===== src/rtl/letter_pkg.sv =====
`default_nettype none
// ============================================================================
// Module : letter_pkg
// Brief  : Shared definitions for the 2-bit letter symbol link transmitter.
//          This package holds the symbol constants, the letter_sel encodings,
//          the FSM state type, and the letter-to-halves decode function.
// Rev    : 1.0  initial release
// ============================================================================
package letter_pkg;

  // Symbol values as {MSB, LSB}
  localparam logic [1:0] SYM_E_FIRST  = 2'b11;
  localparam logic [1:0] SYM_E_SECOND = 2'b10;
  localparam logic [1:0] SYM_C_FIRST  = 2'b11;
  localparam logic [1:0] SYM_C_SECOND = 2'b00;
  localparam logic [1:0] SYM_IDLE     = 2'b00;

  // letter_sel encodings
  localparam logic [1:0] SEL_E    = 2'b00;
  localparam logic [1:0] SEL_C    = 2'b01;
  localparam logic [1:0] SEL_IDLE = 2'b10;
  localparam logic [1:0] SEL_RAW  = 2'b11;

  typedef enum logic [1:0] {
    ST_IDLE   = 2'b00,
    ST_FIRST  = 2'b01,
    ST_SECOND = 2'b10,
    ST_GAP    = 2'b11
  } tx_state_t;

  // Returns {first_half, second_half} for a stored request.
  function automatic logic [3:0] letter_halves(input logic [1:0] sel,
                                               input logic [3:0] raw);
    logic [3:0] halves;
    case (sel)
      SEL_E:    halves = {SYM_E_FIRST, SYM_E_SECOND};
      SEL_C:    halves = {SYM_C_FIRST, SYM_C_SECOND};
      SEL_IDLE: halves = {SYM_IDLE, SYM_IDLE};
      default:  halves = raw;
    endcase
    return halves;
  endfunction

endpackage
`default_nettype wire


===== src/rtl/letter_fifo.sv =====
`default_nettype none
// ============================================================================
// Module : letter_fifo
// Brief  : DEPTH x 6-bit synchronous request FIFO. The read data shows the
//          head entry combinationally. This FIFO has no push/pop bypass: when
//          the FIFO is full, a push is refused even if a pop happens in the
//          same cycle.
// Ports  : clk, rst_n (async active-low)
//          push/wr_data   - write request; ignored while full
//          pop            - remove head; ignored while empty
//          rd_data        - head entry
//          full/empty/count - occupancy status
// Rev    : 1.0  initial release
// ============================================================================
module letter_fifo #(
  parameter int DEPTH = 4
) (
  input  logic                           clk,
  input  logic                           rst_n,
  input  logic                           push,
  input  logic [5:0]                     wr_data,
  input  logic                           pop,
  output logic [5:0]                     rd_data,
  output logic                           full,
  output logic                           empty,
  output logic [$clog2(DEPTH+1)-1:0]     count
);

  localparam int AW = $clog2(DEPTH);
  localparam int CW = $clog2(DEPTH+1);
  localparam logic [CW-1:0] c_DEPTH = CW'(DEPTH);

  logic [5:0]    r_mem [DEPTH];
  logic [AW-1:0] r_wr_ptr;
  logic [AW-1:0] r_rd_ptr;
  logic [CW-1:0] r_count;
  logic          w_push_ok;
  logic          w_pop_ok;

  assign full      = (r_count == c_DEPTH);
  assign empty     = (r_count == '0);
  assign count     = r_count;
  assign rd_data   = r_mem[r_rd_ptr];
  assign w_push_ok = push && !full;
  assign w_pop_ok  = pop && !empty;

  // Storage is not reset; only pointers and count define validity.
  always_ff @(posedge clk) begin
    if (w_push_ok) begin
      r_mem[r_wr_ptr] <= wr_data;
    end
  end

  // DEPTH is a power of two, so pointers wrap naturally.
  always_ff @(posedge clk or negedge rst_n) begin
    if (!rst_n) begin
      r_wr_ptr <= '0;
      r_rd_ptr <= '0;
      r_count  <= '0;
    end else begin
      if (w_push_ok) r_wr_ptr <= r_wr_ptr + 1'b1;
      if (w_pop_ok)  r_rd_ptr <= r_rd_ptr + 1'b1;
      case ({w_push_ok, w_pop_ok})
        2'b10:   r_count <= r_count + 1'b1;
        2'b01:   r_count <= r_count - 1'b1;
        default: r_count <= r_count;
      endcase
    end
  end

endmodule
`default_nettype wire


===== src/rtl/letter_symbol_tx.sv =====
`default_nettype none
// ============================================================================
// Module : letter_symbol_tx
// Brief  : Transmit side of the 2-bit letter symbol link. This module takes
//          queued letter requests and emits each one as a two-symbol sequence.
//          After each letter it can insert GAP_CYCLES idle (00) symbols.
// Ports  : clk, rst_n (async active-low)
//          in_valid/in_ready       - request write handshake (ready = !full)
//          letter_sel, raw_sym     - request payload, captured at push
//          sym_msb/sym_lsb         - registered symbol outputs
//          letter_done             - high while the second half is driven
//          busy                    - FSM active or requests pending
//          fifo_count              - stored requests
// Config : LETTER_TX_HOLD2_EN - when defined, each symbol is held for two
//          clocks. When undefined, each symbol lasts one clock.
// Rev    : 1.0  initial release
// ============================================================================
module letter_symbol_tx
  import letter_pkg::*;
#(
  parameter int DEPTH      = 4,
  parameter int GAP_CYCLES = 1
) (
  input  logic                           clk,
  input  logic                           rst_n,
  input  logic                           in_valid,
  output logic                           in_ready,
  input  logic [1:0]                     letter_sel,
  input  logic [3:0]                     raw_sym,
  output logic                           sym_msb,
  output logic                           sym_lsb,
  output logic                           letter_done,
  output logic                           busy,
  output logic [$clog2(DEPTH+1)-1:0]     fifo_count
);

  localparam int GW = (GAP_CYCLES > 1) ? $clog2(GAP_CYCLES) : 1;
  localparam logic [GW-1:0] c_GAP_LAST = GW'((GAP_CYCLES > 0) ? GAP_CYCLES - 1 : 0);

  tx_state_t     r_state;
  tx_state_t     w_state_next;
  logic [3:0]    r_halves;
  logic [GW-1:0] r_gap_cnt;
  logic [1:0]    w_sym_next;
  logic          w_pop;
  logic          w_tick;
  logic          w_full;
  logic          w_empty;
  logic [5:0]    w_head;
  logic [3:0]    w_head_halves;

  letter_fifo #(
    .DEPTH (DEPTH)
  ) u_fifo (
    .clk     (clk),
    .rst_n   (rst_n),
    .push    (in_valid),
    .wr_data ({letter_sel, raw_sym}),
    .pop     (w_pop),
    .rd_data (w_head),
    .full    (w_full),
    .empty   (w_empty),
    .count   (fifo_count)
  );

  assign in_ready      = !w_full;
  assign busy          = (r_state != ST_IDLE) || !w_empty;
  assign w_head_halves = letter_halves(w_head[5:4], w_head[3:0]);

`ifdef LETTER_TX_HOLD2_EN
  // r_hold marks the second clock of a symbol period. It restarts on leaving
  // IDLE so that the first half is aligned to the pop edge.
  logic r_hold;

  always_ff @(posedge clk or negedge rst_n) begin
    if (!rst_n) begin
      r_hold <= 1'b0;
    end else if (r_state == ST_IDLE) begin
      r_hold <= 1'b0;
    end else begin
      r_hold <= ~r_hold;
    end
  end

  assign w_tick = r_hold;
`else
  assign w_tick = 1'b1;
`endif

  // Next-state logic. A pop happens only at a symbol-period boundary, except
  // in IDLE: there a pop happens as soon as a request is waiting.
  always_comb begin
    w_state_next = r_state;
    w_pop        = 1'b0;
    case (r_state)
      ST_IDLE: begin
        if (!w_empty) begin
          w_pop        = 1'b1;
          w_state_next = ST_FIRST;
        end
      end
      ST_FIRST: begin
        if (w_tick) w_state_next = ST_SECOND;
      end
      ST_SECOND: begin
        if (w_tick) begin
          if (GAP_CYCLES > 0) begin
            w_state_next = ST_GAP;
          end else if (!w_empty) begin
            w_pop        = 1'b1;
            w_state_next = ST_FIRST;
          end else begin
            w_state_next = ST_IDLE;
          end
        end
      end
      ST_GAP: begin
        if (w_tick && (r_gap_cnt == c_GAP_LAST)) begin
          if (!w_empty) begin
            w_pop        = 1'b1;
            w_state_next = ST_FIRST;
          end else begin
            w_state_next = ST_IDLE;
          end
        end
      end
      default: w_state_next = ST_IDLE;
    endcase
  end

  // The output symbol follows the state being entered. A freshly popped
  // letter supplies its first half directly from the FIFO head.
  always_comb begin
    w_sym_next = SYM_IDLE;
    case (w_state_next)
      ST_FIRST:  w_sym_next = w_pop ? w_head_halves[3:2] : r_halves[3:2];
      ST_SECOND: w_sym_next = r_halves[1:0];
      default:   w_sym_next = SYM_IDLE;
    endcase
  end

  always_ff @(posedge clk or negedge rst_n) begin
    if (!rst_n) begin
      r_state     <= ST_IDLE;
      r_halves    <= '0;
      r_gap_cnt   <= '0;
      sym_msb     <= 1'b0;
      sym_lsb     <= 1'b0;
      letter_done <= 1'b0;
    end else begin
      r_state <= w_state_next;
      if (w_pop) r_halves <= w_head_halves;
      if (r_state != ST_GAP) begin
        r_gap_cnt <= '0;
      end else if (w_tick) begin
        r_gap_cnt <= r_gap_cnt + 1'b1;
      end
      {sym_msb, sym_lsb} <= w_sym_next;
      letter_done        <= (w_state_next == ST_SECOND);
    end
  end

endmodule
`default_nettype wire

===== config.mk =====
export PLATFORM = ihp-sg13g2
export DESIGN_NAME = letter_symbol_tx
export DESIGN_NICKNAME = d
export VERILOG_FILES = /design/src/rtl/letter_pkg.sv /design/src/rtl/letter_fifo.sv /design/src/rtl/letter_symbol_tx.sv
export SDC_FILE = /design/constraint.sdc
export NUM_CORES = 1
export LEC_CHECK = 0
export ABC_AREA = 1
export BUFFER_PORTS_ARGS = -buffer_cell sg13g2_buf_2
export CAP_MARGIN = 30
export CORE_MARGIN = 20
export CORE_UTILIZATION = 52
export CTS_CLUSTER_SIZE = 6
export DETAILED_ROUTE_END_ITERATION = 12
export PLACE_DENSITY = 0.77
export SLEW_MARGIN = 0
export SYNTH_ARGS = -nofsm -noshare
export SYNTH_HDL_FRONTEND = slang
export SYNTH_SLANG_ARGS = --single-unit

===== constraint.sdc =====
create_clock -name clk -period 0.9 [get_ports clk]
set_input_delay 0.18 -clock clk [delete_from_list [all_inputs] [get_ports clk]]
set_output_delay 0.18 -clock clk [all_outputs]
set_load 0.05 [all_outputs]

# Word level (Yosys, flattened, before mapping)

Memory sizes are Yosys's and may differ from the RTL's.
Index checks and enable logic that the tools add are counted.

Multiplexer cells: 14
Reductions and logical operators: 10
Add/subtract/negate cells: 5
Equal/unequal tests: 11

Operators by type and width:

| cell                                                                  | count |
|---|---|
| 4-bit one-hot mux with 3 select lines                                 | 1 |
| 2-bit equality test, second input constant                            | 5 |
| 2-bit by 1-bit equality test with 1-bit output, second input constant | 4 |
| 2-bit one-hot mux with 4 select lines                                 | 1 |
| 1-bit 2-to-1 mux                                                      | 6 |
| 2-bit 2-to-1 mux                                                      | 3 |
| 3-bit one-hot mux with 2 select lines                                 | 1 |
| 2-bit by 1-bit adder with 2-bit output, second input constant         | 2 |
| 2-bit zero test                                                       | 2 |
| 2-bit one-hot mux with 2 select lines                                 | 1 |
| 2-bit nonzero test                                                    | 2 |
| 3-bit by 1-bit adder with 3-bit output, second input constant         | 1 |
| 3-bit equality test, second input constant                            | 1 |
| 3-bit zero test                                                       | 1 |
| 3-bit by 1-bit subtractor with 3-bit output, second input constant    | 1 |
| 1-bit logical AND                                                     | 2 |
| 1-bit zero test                                                       | 2 |
| 2-bit inequality test, second input constant                          | 1 |
| 1-bit one-hot mux with 2 select lines                                 | 1 |
| 1-bit adder, second input constant                                    | 1 |
| 1-bit logical OR                                                      | 1 |

Input bits: 9
Memories: 1
Logic and storage cells: 50
Bits in registers: 17
RAM bits: 24

Memories:

| name         | depth | width | rd ports | clocked after Yosys merged registers in | wr ports | RTL line          | source |
|---|---|---|---|---|---|---|---|
| u_fifo.r_mem | 4     | 6     | 1        | 0                                       | 1        | letter_fifo.sv:33 | `logic [5:0] r_mem [DEPTH];` |

# Logic depth before layout (Yosys ltp)

Gate-level depths: netlist of run 1.

Word-level depth: 7
Mapped depth: 10
Gate-level depth less buffers: 9

# Cells and area by module

From an unflattened synthesis of run 1, not the netlist that was laid out.

Cell total of the unflattened synthesis: 209
Area total of the unflattened synthesis: 3354.6 um^2

By module, submodules not included:

| module           | cells each | instances | area an instance (um^2) | seq. area each (um^2) |
|---|---|---|---|---|
| letter_fifo      | 164        | 1         | 2659.7                  | 1518.7 |
| letter_symbol_tx | 45         | 1         | 694.9                   | 391.9 |

# Worst setup path after synthesis of run 1

OpenSTA, ideal clock, no wires.

Path type: reg-to-reg
Start: register u_fifo.r_count[1], in the netlist u_fifo.count[1]
End: memory u_fifo.r_mem[1][0]
Cell stages (with the launch flop): 8
Setup time: 0.127 ns
Slack: -0.268 ns
Arrival: 1.041 ns
Data required time: 0.773 ns
Path through: dfrbpq_1 nor2_2 nand2_2 nand2_2 nor2_2 nand2_2 buf_4 o21ai_1

Longest elaborated chain between the ends: 5

Ends and longest elaborated chain:

| element                                | RTL line               | source |
|---|---|---|
| start: declaration                     | letter_fifo.sv:36      | `logic [CW-1:0] r_count;` |
| start signal: assignment               | letter_fifo.sv:64      | `2'b10: r_count <= r_count + 1'b1;` |
| start signal: assignment               | letter_fifo.sv:65      | `2'b01: r_count <= r_count - 1'b1;` |
| start signal: assignment               | letter_fifo.sv:66      | `default: r_count <= r_count;` |
| 3-bit equality test                    | letter_fifo.sv:40      | `assign full = (r_count == c_DEPTH);` |
| 1-bit zero test                        | n/a                    |  |
| named net in_ready                     | letter_symbol_tx.sv:27 | `output logic in_ready,` |
| 1-bit logical AND                      | letter_fifo.sv:44      | `assign w_push_ok = push && !full;` |
| 1-bit 2-to-1 mux                       | letter_fifo.sv:49      | `if (w_push_ok) begin` |
| 1-bit 2-to-1 mux (implied by the code) | letter_fifo.sv:50      | `r_mem[r_wr_ptr] <= wr_data;` |
| end: declaration                       | letter_fifo.sv:33      |  |

The timed path passes the listed nets, and every way through them passes these cells.

# Final worst setup path of run 1

Start: register u_fifo.r_count[1], in the netlist u_fifo.count[1]
End: memory u_fifo.r_mem[3][4]

Longest elaborated chain between the ends: 5

Ends and longest elaborated chain:

| element                                | RTL line |
|---|---|
| 3-bit equality test                    | letter_fifo.sv:40 |
| 1-bit zero test                        | letter_fifo.sv:44 |
| 1-bit logical AND                      | letter_fifo.sv:44 |
| 1-bit 2-to-1 mux                       | letter_fifo.sv:49 |
| 1-bit 2-to-1 mux (implied by the code) | letter_fifo.sv:50 |

Every way passes these cells.

==> flow_results.org, run 1 <==
** Status
- Outcome :: finished with violations
- Violated checks :: setup timing

** Logic synthesis
- The portion of synthesized area spent on multiplexers is 0.
- Number of synthesis warnings :: 1
- Simple logic cell fraction of the synthesized area :: 0.204
- Seq/Total Area, Yosys :: 0.564
- Register bit total from synthesis :: 39
- Cell Area, Synth :: between 3000 and 4000 sq um
- Main combinational cell family by area after synthesis :: simple AND/OR/NAND/NOR gates
- After synthesis, the netlist uses 22 different library cells.
- Cell count after synthesis :: about 210
- Fraction of the mapped netlist area in compound gates :: 0.119
- In this run the mean area of a mapped cell was ~16 sq um.
- Of the total synthesized cell area, the portion taken by XOR and XNOR cells is 0.0257.

** Timing
- Final max-slew violation count :: 0
- For the finished layout, the period the worst path requires is 1.01 ns.
- Setup violations remaining at the end of the flow were counted as 30.
- Measured against its own limit, the worst slew margin works out to 0.946.
- The number of hold violations in the final report is 0.
- Max frequency :: 0.987 GHz
- Total Negative Setup Slacks :: -1.98 ns
- For the final database, setup skew stands at 0.00767 ns.
- Setup slack of the critical path after layout :: -0.113 ns
- Setup repair after global routing could not meet its margin everywhere.
- Transition time at the pin with the least slew margin :: around 0.14 ns
- Final period util :: 1.13
- Pins over their fanout limit :: 0

** Finish
- Number of nets in the layout :: 305
- Diode insertion count for antenna repair :: 0
- The finished cells cover 4490 sq um.
- Commonest cells after routing, fill and taps aside :: sg13g2_nand2_1 (38), sg13g2_dfrbpq_1 (33), sg13g2_o21ai_1 (32)
- Most common cell after layout, fill and taps aside :: sg13g2_nand2_1
- Area Overhead vs Synth :: 32.7%
- Final core utilization :: 0.741
- Ratio of cells with drive above 1 in the final layout :: 0.312

** Detailed routing
- In this run the remaining antenna-violating nets after routing total 0.
- The pre-antenna-repair detailed-routing pass consisted of 4 iterations.
- Via Count :: 1555
- Dividing the detail-routed via count by the number of cells gives between 5 and 6.
- WL/cell :: 18.9 um
- Metal3 layer wire length in the routed design :: between 2 and 2.5 mm
- WL Metal4 :: 118 um
- After the first detailed-routing iteration, the DRC count stood at 86.
- For this block, wires on Metal2 add up to 3.34 mm.
- Total wire length after detailed routing :: 5.69 mm
- Post-detailed-route DRC marker count :: 0

** Placement
- Port Buffers :: 16
- After legalization and detailed placement, the total HPWL measured 3.99 mm.
- Weighted congestion at the end of routability-driven global placement :: 0.483
- After detailed placement, the total cell area comes to 3870 sq um.

** Setup path
- Data arrival, critical path :: about 1.1 ns
- Critical Path Sink Type :: flip-flop
- Critical path peak fanout :: 6
- CP startpoint kind :: flip-flop
- R2R cell count :: 8
- Slack of the worst reg-to-reg path :: -0.11 ns
- Critical R2R Capture :: u_fifo.r_mem[3][4]$_DFFE_PP_
- The worst register-to-register path begins at u_fifo.count[1]$_DFFE_PN0P_.
- Worst Path Required :: 1.00 ns
- The critical path is of the reg2reg type.

** Floorplanning
- Measured along the x axis, the die boundary spans around 120 um.
- Die H :: 121 um
- Core Footprint :: 6060 sq um
- N_taps :: 0
- Overall die area :: ~15000 sq um
- 17 I/O pins were placed.
- Effective utilization at floorplan :: 0.559
- Number of core rows :: 20

** Clock network
- Clock buffer count from CTS :: 9
- No sink is reached through more buffers than the 2 on the longest clock path.
- Hold repair after CTS inserted 0 buffers.
- Clock tree synthesis found a total of 39 sinks.
- Maximum level of the CTS H-tree :: 3
- CTS clock-pin slew for the worst setup and hold paths :: 0.04 ns
- The later pin in the worst-skew pair is clocked with a latency of 0.23 ns.
- The tree is rooted in a sg13g2_buf_4.
- TritonCTS built the clock tree.

** Hold path
- The worst hold path belongs to the class in2reg.
- Worst hold start :: raw_sym[0]
- Counting instances, the worst hold path has a depth of 3.
- The path with the worst hold slack has its endpoint at u_fifo.r_mem[3][0]$_DFFE_PP_.

** Global routing
- Largest net degree at the start of global routing :: 9
- Gr usage total :: 0.0568
- The initial antenna violation count was 0.
- First-pass GRT wire length :: 8.88 mm
- The via count of the first global-routing pass came to ~1.5k.
- The total overflow left after global routing is 0.

** Power and ir drop
- Summed over all cells, the static leakage comes to 132 nW.
- Power spread over the standard cell area amounts to approximately 1800 nW/um^2.
- IR drop worst, VDD :: 0.0152 V

** Job
- Max-Cap Viols :: 0
-- area by class of cell --
cell class,instances,area (sq um)
inverter,26,165
fill,270,1570
clock inverter,1,5.44
timing repair buffer,61,789
tie,24,174
multi-input combinational,135,1260
sequential,39,1920
clock buffer,15,174
-- power by group --
group | internal (mW) | switching, mW
clock | 0.444 | 0.411
combinational | 1.52 | 1.66
sequential | 3.54 | 0.341
-- registers in the layout, indices dropped and copies added, names as in the netlist --
name and cells:
r_gap_cnt 1, u_fifo.count 3, u_fifo.r_rd_ptr 2, sym_msb 1, u_fifo.r_mem 24, r_halves 2, r_state 2, u_fifo.r_wr_ptr 2
sym_lsb 1, letter_done 1
-- critical path, stage by stage (launching register included) --
cell	delay, ns
sg13g2_dfrbpq_2	0.19
sg13g2_nor2_2	0.04
sg13g2_buf_2	0.08
sg13g2_nand2_2	0.04
sg13g2_nand2_2	0.09
sg13g2_nor2_2	0.10
sg13g2_nand2_2	0.14
sg13g2_buf_4	0.12
sg13g2_o21ai_1	0.08
-- worst max-delay path by stage --
stage,to,cells past startpoint,from
floorplan,u_fifo.r_mem[0][1]$_DFFE_PP_,8,u_fifo.count[1]$_DFFE_PN0P_
global placement,u_fifo.r_mem[0][5]$_DFFE_PP_,7,u_fifo.count[1]$_DFFE_PN0P_
detailed placement,u_fifo.r_mem[0][5]$_DFFE_PP_,7,u_fifo.count[1]$_DFFE_PN0P_
CTS,busy,5,u_fifo.count[0]$_DFFE_PN0P_
global route,busy,5,u_fifo.count[1]$_DFFE_PN0P_
finish,u_fifo.r_mem[3][4]$_DFFE_PP_,8,u_fifo.count[1]$_DFFE_PN0P_
-- Yosys cell counts --
master	n	area share
sg13g2_inv_2	1	0.0021
sg13g2_nand2_1	55	0.12
sg13g2_nand2_2	6	0.019
sg13g2_nand3_1	9	0.024
sg13g2_xnor2_1	5	0.021
sg13g2_nand2b_1	2	0.0054
sg13g2_tiehi	1	0.0021
sg13g2_inv_1	22	0.035
sg13g2_nand2b_2	1	0.0043
sg13g2_inv_4	3	0.0096
sg13g2_buf_4	5	0.021
sg13g2_nor2_1	6	0.013
sg13g2_dfrbpq_1	39	0.56
sg13g2_nand4_1	1	0.0032
sg13g2_nand3b_1	1	0.0038
sg13g2_nor2_2	4	0.013
sg13g2_a22oi_1	2	0.0064
sg13g2_a21oi_1	10	0.027
sg13g2_buf_2	1	0.0027
sg13g2_xor2_1	1	0.0043
sg13g2_buf_8	2	0.014
sg13g2_o21ai_1	32	0.086
-- metrics by stage --
step	instances	power, mW	hold WS (ns)	worst slack (ns)
CTS	298	7.36	0.176	-0.0989
floorplan	232	5.61	0.260	-0.176
detailed placement	270	6.26	0.279	-0.0842
finish	301	7.91	0.185	-0.113
global route	301	8.36	0.184	-0.186
global placement	270	6.17	0.276	-0.0481
-- repair_timing --
action | in CTS | in global routing
pin swaps | 7 | 11
setup buffers | 14 | 6
setup endpoints to repair | 27 | 36
resized for setup | 22 | 33
gates cloned | 0 | 0
-- logic make-up (layout without fill, tap and decap cells) --
kind of cell | after synthesis | count (layout)
compound gates | 44 | 44
other cells | 1 | 24
flops | 39 | 39
simple gates | 85 | 85
buf+inv | 34 | 103
xor+xnor | 6 | 6
-- routing by layer --
metal	vias to the layer above	share of wire	global-route usage
Metal5	-	0	0
Metal4	0	0.021	0
Metal1	848	-	-
Metal3	24	0.39	0.0806
Metal2	683	0.59	0.157
No activity file was read; power rests on OpenSTA's default activity.
==> run 2, diff against run 1 <==
--- a/config.mk
+++ b/config.mk
@@ -9,10 +9,10 @@
 export BUFFER_PORTS_ARGS = -buffer_cell sg13g2_buf_2
 export CAP_MARGIN = 30
 export CORE_MARGIN = 20
-export CORE_UTILIZATION = 52
+export CORE_UTILIZATION = 62
 export CTS_CLUSTER_SIZE = 6
 export DETAILED_ROUTE_END_ITERATION = 12
-export PLACE_DENSITY = 0.77
+export PLACE_DENSITY = 0.86
 export SLEW_MARGIN = 0
 export SYNTH_ARGS = -nofsm -noshare
 export SYNTH_HDL_FRONTEND = slang
==> constraint.sdc (replaced) <==
create_clock -name clk -period 1.3 [get_ports clk]
set_input_delay 0.26 -clock clk [delete_from_list [all_inputs] [get_ports clk]]
set_output_delay 0.26 -clock clk [all_outputs]
set_load 0.05 [all_outputs]
==> flow_results.org, run 2 (synthesis results as in run 1) <==
** Floorplanning
- The flow inserted 0 tap cells.
- In this run the vertical extent of the chip is 114 um.
- Effective utilization at floorplan :: 0.678
- The die covers 13000 sq um.
- Horiz. Die Dim :: 114 um
- Number of top-level pins :: 17
- The floorplan has 18 rows.
- The region available for standard cell placement spans between 4000 and 5000 sq um.

** Setup path
- The signal on the critical path passes through nor2_2 > nand2_1 > inv_1 > nand3_1 > buf_2.
- The setup path with the least slack is of type reg2out.
- Critical path buffers and inverters :: 2
- Delay contributed by the slowest stage of the critical path :: approximately 0.21 ns
- STA puts the critical path data required time at 1.04 ns.
- Data on the critical path arrives at its endpoint at 0.91 ns.
- In this run the critical register-to-register path is launched from u_fifo.count[0]$_DFFE_PN0P_.
- Slack of the worst reg-to-reg path :: about 0.16 ns
- R2R cell count :: 7
- STA classifies the critical path endpoint as an output port.
- In this run the worst path has a maximum fanout of 4.
- Cell class contributing the biggest share of worst-path delay :: simple AND/OR/NAND/NOR gates
- The slowest stage of the critical path belongs to the cell sg13g2_dfrbpq_1.
- The worst setup path is launched from a flip-flop.
- Critical R2R Capture :: u_fifo.r_mem[0][4]$_DFFE_PP_

** Finish
- Final core utilization :: 0.757
- Biggest register :: u_fifo.r_mem
- Cell Count, Final, Fillers Out :: 260
- Fill cells in the final layout number 230.
- Max FFs per register :: 24
- The area growth from synthesis to layout is 11.7%.
- Number of nets in the layout :: 270
- Most common cell after layout, fill and taps aside :: sg13g2_nand2_1
- Ratio of cells with drive above 1 in the final layout :: 0.162
- Commonest cells after routing, fill and taps aside :: sg13g2_nand2_1 (55), sg13g2_dfrbpq_1 (39), sg13g2_o21ai_1 (32)
- 0 antenna diodes ended up in the layout.

** Timing
- # setup viols final :: 0
- The max-fanout violation count is 0.
- Measured against its own limit, the worst slew margin works out to 0.896.
- Transition time at the pin with the least slew margin :: approximately 0.26 ns
- Final hold analysis gives a worst-case slack of 0.267 ns.
- Count of endpoints failing hold in the final timing report :: 0
- Once routing completed, OpenROAD measured the worst setup slack at 0.131 ns.
- Adding up every negative setup slack in the final design gives 0 ns.
- In the finished design, the share of the clock period the worst path needs comes to 0.899.
- Max frequency :: 0.855 GHz
- Final max-slew violation count :: 0
- The smallest clock period supported by the final layout is computed as 1.17 ns.
- Unrepaired setup endpoints after global routing :: no
- Between clock sinks in the finished design, the worst skew comes to around 0.0034 ns.

** Global routing
- The via count of the first global-routing pass came to 1409.
- First-pass GRT wire length :: between 7 and 8 mm
- Initial antenna violation count :: 0
- In the global route stage, overall resource usage came out at 0.0569.
- For this run the aggregate overflow at the end of global routing stands at 0.
- Largest net degree at the start of global routing :: 9

** Detailed routing
- The detail route stage leaves a number of antenna-violating nets equal to 0.
- Average via count per standard cell :: between 5 and 6
- Detailed routing inserted a total of 1377 vias.
- For this run, design rule violations remaining after detail routing come to 0.
- Summed over all nets, wire length on Metal3 after detailed routing comes to 2.16 mm.
- Dividing the detail-routed wire length by the instance count gives about 18 um.
- Total wire length after detailed routing :: 4.73 mm
- DR pass1 iterations :: 4
- Starting DRC count in detailed routing :: 41
- In the final routing, the length of wire on Metal2 measures 2.53 mm.
- The routed design uses 37 um of Metal4 wire.

** Hold path
- Type of the most critical hold path :: in2reg
- Worst hold start :: letter_sel[0]
- The worst hold path passes through 3 cells.
- The path with the worst hold slack has its endpoint at u_fifo.r_mem[1][4]$_DFFE_PP_.

** Clock network
- Number of gates given a new drive strength after cts :: 0
- Clock Sinks :: 39
- Post-CTS Setup Inserts :: 0
- Clock latency reported for the late side of the worst-skew pair :: 0.22 ns
- After clock tree synthesis, the clock-pin slew on the worst setup and hold paths is ~0.040 ns.
- # hold bufs at CTS :: 0
- TritonCTS clock tree :: done
- Clock buffer count from CTS :: 9
- The root buffer cell chosen for the clock tree is sg13g2_buf_4.
- Clock Tree Buf Depth :: 2
- The H-tree generated during clock tree synthesis spans 3 levels.

** Placement
- Final HPWL DP :: 3.59 mm
- Number of placed cells counting well taps :: 250
- Port Buffers :: 16
- Weighted congestion at the end of routability-driven global placement :: 0.473
- Post-Place Setup Slack :: 0.175 ns

** Power and ir drop
- Leakage :: 95.5 nW
- Total power divided by cell area :: around 1200 nW/um^2
- IR analysis of the VDD net gives a maximum drop of 0.00877 V.

** Status
- Outcome :: finished clean

** Job
- Max-Cap Viols :: 0
==> run 2: cell count changes in the layout (fill, tap and decap cells not counted), moves of 2 or more <==
cell / before / now
sg13g2_buf_8: 15 / 0
sg13g2_a21oi_2: 2 / 0
sg13g2_buf_4: 13 / 9
sg13g2_inv_2: 4 / 1
sg13g2_dfrbpq_1: 33 / 39
sg13g2_nand2_2: 23 / 6
sg13g2_nand2_1: 38 / 55
sg13g2_nor2_2: 7 / 4
sg13g2_nor2_1: 3 / 6
sg13g2_a21oi_1: 8 / 10
sg13g2_buf_1: 28 / 8
sg13g2_dfrbpq_2: 6 / 0
sg13g2_inv_1: 20 / 23
==> run 2: layer usage <==
metal	part of all wire	vias up	track usage
Metal5	0	-	0
Metal4	0.0078	0	0
Metal3	0.46	14	0.0938
Metal2	0.53	587	0.139
Metal1	-	776	-
==> run 2: cell type report <==
cell class / instances / area, sq um / area share
sequential: 39 / 1910 / 0.505
multi-input combinational: 135 / 1180 / 0.312
timing repair buffer: 26 / 221 / 0.0585
tie: 24 / 174 / 0.0461
inverter: 26 / 160 / 0.0422
clock buffer: 9 / 131 / 0.0345
clock inverter: 1 / 5.44 / 0.00144
==> run 2: worst max path at each step <==
stage	from	endpoint	slack, ns	cells past startpoint
after global routing	u_fifo.count[1]$_DFFE_PN0P_	busy	0.0008	5
after global placement	u_fifo.count[0]$_DFFE_PN0P_	u_fifo.r_mem[0][4]$_DFFE_PP_	0.21	7
after floorplan	u_fifo.count[1]$_DFFE_PN0P_	u_fifo.r_mem[1][0]$_DFFE_PP_	0.13	7
after CTS	u_fifo.count[0]$_DFFE_PN0P_	busy	0.12	5
final	u_fifo.count[0]$_DFFE_PN0P_	busy	0.13	5
after detailed placement	u_fifo.count[0]$_DFFE_PN0P_	u_fifo.r_mem[0][4]$_DFFE_PP_	0.18	7
==> run 2: through the flow <==
stage          power, mW  area (sq um)
2_1_floorplan       3.85          3550
3_3_place_gp        4.09          3650
3_5_place_dp        4.13          3650
4_1_cts             4.65          3780
5_1_grt             4.91          3780
6_report            4.63          3780
==> run 2: worst reg2reg max path: cells and delay by family (launching register included) <==
kind / cells / stage delay, ns
AO/OA/AOI/OAI: 1 / 0.13
flip-flops: 1 / 0.23
buffers and inverters: 2 / 0.25
AND/OR/NAND/NOR: 4 / 0.40
==> run 2: report_power, final <==
group / internal [mW] / total [mW] / switching [mW]
Clock: 0.256 / 0.510 / 0.254
Sequential: 2.43 / 2.66 / 0.234
Combinational: 0.529 / 1.45 / 0.922
==> run 3, diff against run 2 <==
--- a/config.mk
+++ b/config.mk
@@ -5,7 +5,6 @@
 export SDC_FILE = /design/constraint.sdc
 export NUM_CORES = 1
 export LEC_CHECK = 0
-export ABC_AREA = 1
 export BUFFER_PORTS_ARGS = -buffer_cell sg13g2_buf_2
 export CAP_MARGIN = 30
 export CORE_MARGIN = 20
==> flow_results.org, run 3 <==
** Timing
- Adding up every negative setup slack in the final design gives 0 ns.
- Setup repair after global routing left no endpoint under its margin.
- Final max-slew violation count :: 0
- Worst clock skew :: around 0.0053 ns
- Headroom to the max-slew limit :: 0.894
- # setup viols final :: 0
- Transition time at the pin with the least slew margin :: ~0.27 ns
- After layout, the minimum clock period comes to 1.16 ns.
- Worst hold-check slack :: 0.255 ns
- Final period util :: 0.893
- The number of hold violations in the final report was 0.
- Pins over their fanout limit :: 0
- Max frequency :: about 0.86 GHz

** Floorplanning
- The design received a total of 0 well taps at floorplan.
- The initial utilization of the core area, before any placement, comes to 0.664.
- In this run the core area contains 18 standard-cell rows.
- The floorplan step set the die height to 113 um.
- The die covers 12700 sq um.
- From left edge to right edge, the die measures 113 um.
- Number of top-level pins :: 17
- Core Footprint :: 4930 sq um

** Finish
- Final core utilization :: 0.736
- Sequential cell area in the final layout :: 1910 sq um
- Area of the multi-input gates :: 1180 sq um
- Leaving out fill and tap cells, the most frequent cells in the layout are sg13g2_dfrbpq_1 (39), sg13g2_mux2_1 (26), sg13g2_tiehi (24).
- Biggest register :: u_fifo.r_mem
- Number of fillers in the final layout :: 204
- The number of antenna diodes in the final layout is 0.
- The register with the most flip-flops in the layout has 24 of them.
- In the final layout, the share of cells above drive strength 1 is 0.173.
- Number of nets in the layout :: 189
- Compared with the post-synthesis result, the final layout area differs by 10.8%.
- Most common cell after layout, fill and taps aside :: sg13g2_dfrbpq_1

** Clock network
- The H-tree was split into 3 levels.
- The number of clock buffers added by TritonCTS is 9.
- TritonCTS built the clock tree.
- After clock tree synthesis, the clock-pin slew on the worst setup and hold paths is 0.04 ns.
- Clock Sinks :: 39
- CTS Root Cell :: sg13g2_buf_4
- Counting along the longest clock path gives a buffer depth of 2.
- Clock latency reported for the late side of the worst-skew pair :: 0.22 ns

** Placement
- Buffers placed on the I/O ports in this run total 16.
- Weighted congestion at the end of routability-driven global placement :: 0.471
- The wire-length estimate of the detail-placed layout is 3.50 mm.

** Detailed routing
- Starting DRC count in detailed routing :: 59
- Metal3 layer wire length in the routed design :: 1.88 mm
- Via Count :: 1103
- WL/cell :: 25.8 um
- The first TritonRoute pass finished after 4 iterations.
- WL Metal4 :: between 80 and 90 um
- Metal2 Routed Length :: around 2.7 mm
- For this run, design rule violations remaining after detail routing come to 0.
- The detail route stage leaves a number of antenna-violating nets equal to 0.
- Average via count per standard cell :: 6.16
- Total wire length after detailed routing :: 4.62 mm

** Setup path
- Data arrival, critical path :: ~0.90 ns
- Worst Path Required :: 1.04 ns
- STA classifies the critical path startpoint as a flip-flop.
- Slack of the worst reg-to-reg path :: roughly 0.14 ns
- Tracing the worst setup path back leads to its startpoint at u_fifo.count[0]$_DFFE_PN0P_.
- Critical Path Sink Type :: output port
- In this run the critical register-to-register path is launched from u_fifo.count[0]$_DFFE_PN0P_.
- Critical path peak fanout :: 8
- R2R cell count :: 4
- The worst register-to-register path ends at u_fifo.r_mem[1][2]$_DFFE_PP_.
- The critical path is of the reg2out type.

** Hold path
- The tightest min-delay check is of the in2reg type.
- Cell count of the worst hold path :: 2
- Hold Path End :: u_fifo.r_mem[1][5]$_DFFE_PP_
- Worst hold start :: letter_sel[1]

** Logic synthesis
- Biggest area contributors in the synthesized netlist :: sg13g2_dfrbpq_1 (58%), sg13g2_mux2_1 (14%), sg13g2_mux4_1 (7.0%), sg13g2_buf_8 (2.9%), sg13g2_xnor2_1 (2.2%)
- Cell Area, Synth :: 3280 sq um
- Number of synthesis warnings :: 1
- The share of the Yosys chip area taken by registers is 0.583.
- For this run, the leading register cell type out of synthesis is sg13g2_dfrbpq_1.
- Cell with the most instances after synthesis :: sg13g2_dfrbpq_1
- Number of distinct standard cells referenced by the synthesized netlist :: 24
- The synthesized design spends more area on one cell type than any other, namely sg13g2_dfrbpq_1.
- Register bit total from synthesis :: 39
- A synthesized cell averages roughly 25 sq um.
- The commonest cells after synthesis are sg13g2_dfrbpq_1 (39), sg13g2_mux2_1 (26), sg13g2_inv_1 (8), sg13g2_mux4_1 (6).
- Share of Yosys cell area claimed by the top area cell type :: 0.583
- Counting every instance in the synthesized netlist gives 132.

** Status
- The run finished with clean final reports.

** Power and ir drop
- The worst-case IR drop observed on VDD is 0.00870 V.
- Total power divided by cell area :: 1290 nW/um^2
- Leakage :: 104 nW

** Global routing
- First-pass GRT wire length :: 7.60 mm
- Gr usage total :: 0.0557
- For this run the aggregate overflow at the end of global routing stands at 0.
- The via count of the first global-routing pass is 1161.
- Entering global routing, the biggest net connects 9 pins.
- Initial antenna violation count :: 0

** Job
- Max-cap violations in this run came to 0.
## run 3: logic make-up after synthesis
kind of cell / count (synthesis) / synth area share
muxes: 32 / 0.214
other: 1 / 0.00221
AOI/OAI and AO/OA: 17 / 0.0565
DFF: 39 / 0.583
xor gates and xnor gates: 5 / 0.0221
buffers and inverters: 15 / 0.0554
and+or+nand+nor: 23 / 0.0670
## run 3: how the worst max path moves through the flow
stage                              endpoint
2_1_floorplan                          busy
3_3_place_gp   u_fifo.r_mem[1][1]$_DFFE_PP_
3_5_place_dp   u_fifo.r_mem[1][2]$_DFFE_PP_
4_1_cts                                busy
5_1_grt        u_fifo.r_mem[1][0]$_DFFE_PP_
6_report                               busy
## run 3: final cells by class
class / count / share of cell area
tie: 24 / 0.0480
timing repair buffer: 21 / 0.0500
sequential: 39 / 0.526
clock inverter: 1 / 0.00150
clock buffer: 9 / 0.0360
multi-input combinational: 77 / 0.326
inverter: 8 / 0.0120
## run 3: critical path: stages, from the launching register on
cell             delay [ns]
sg13g2_dfrbpq_1        0.26
sg13g2_nor3_2          0.19
sg13g2_nand2b_1        0.09
sg13g2_buf_2           0.15
## run 3: what timing repair did
action | 4_1_cts | 5_1_grt
setup endpoints to repair | 0 | 1
resized for setup | 0 | 1
setup buffers | 0 | 0
hold buffers | 0 | 0
## run 3: report_power, final
group / internal (mW) / switching, mW
registers: 2.46 / 0.295
logic: 0.762 / 0.641
clock network: 0.256 / 0.255
total: 3.48 / 1.19
## run 3: stage by stage
| step | cells | power [mW] | cell area [sq um] | setup slack (ns) |
|---|---|---|---|---|
| floorplan | 155 | 3.93 | 3440 | 0.131 |
| global placement | 169 | 4.09 | 3490 | 0.177 |
| detailed placement | 169 | 4.16 | 3490 | 0.152 |
| CTS | 179 | 4.67 | 3620 | 0.0251 |
| global route | 179 | 4.87 | 3630 | 0.0734 |
| finish | 179 | 4.67 | 3630 | 0.140 |
## run 3: routing by layer
metal   vias up  share of wire  track usage
Metal5        -              0            0
Metal4        0          0.018            0
Metal3       25           0.41       0.0839
Metal1      570              -            -
Metal2      508           0.57        0.147
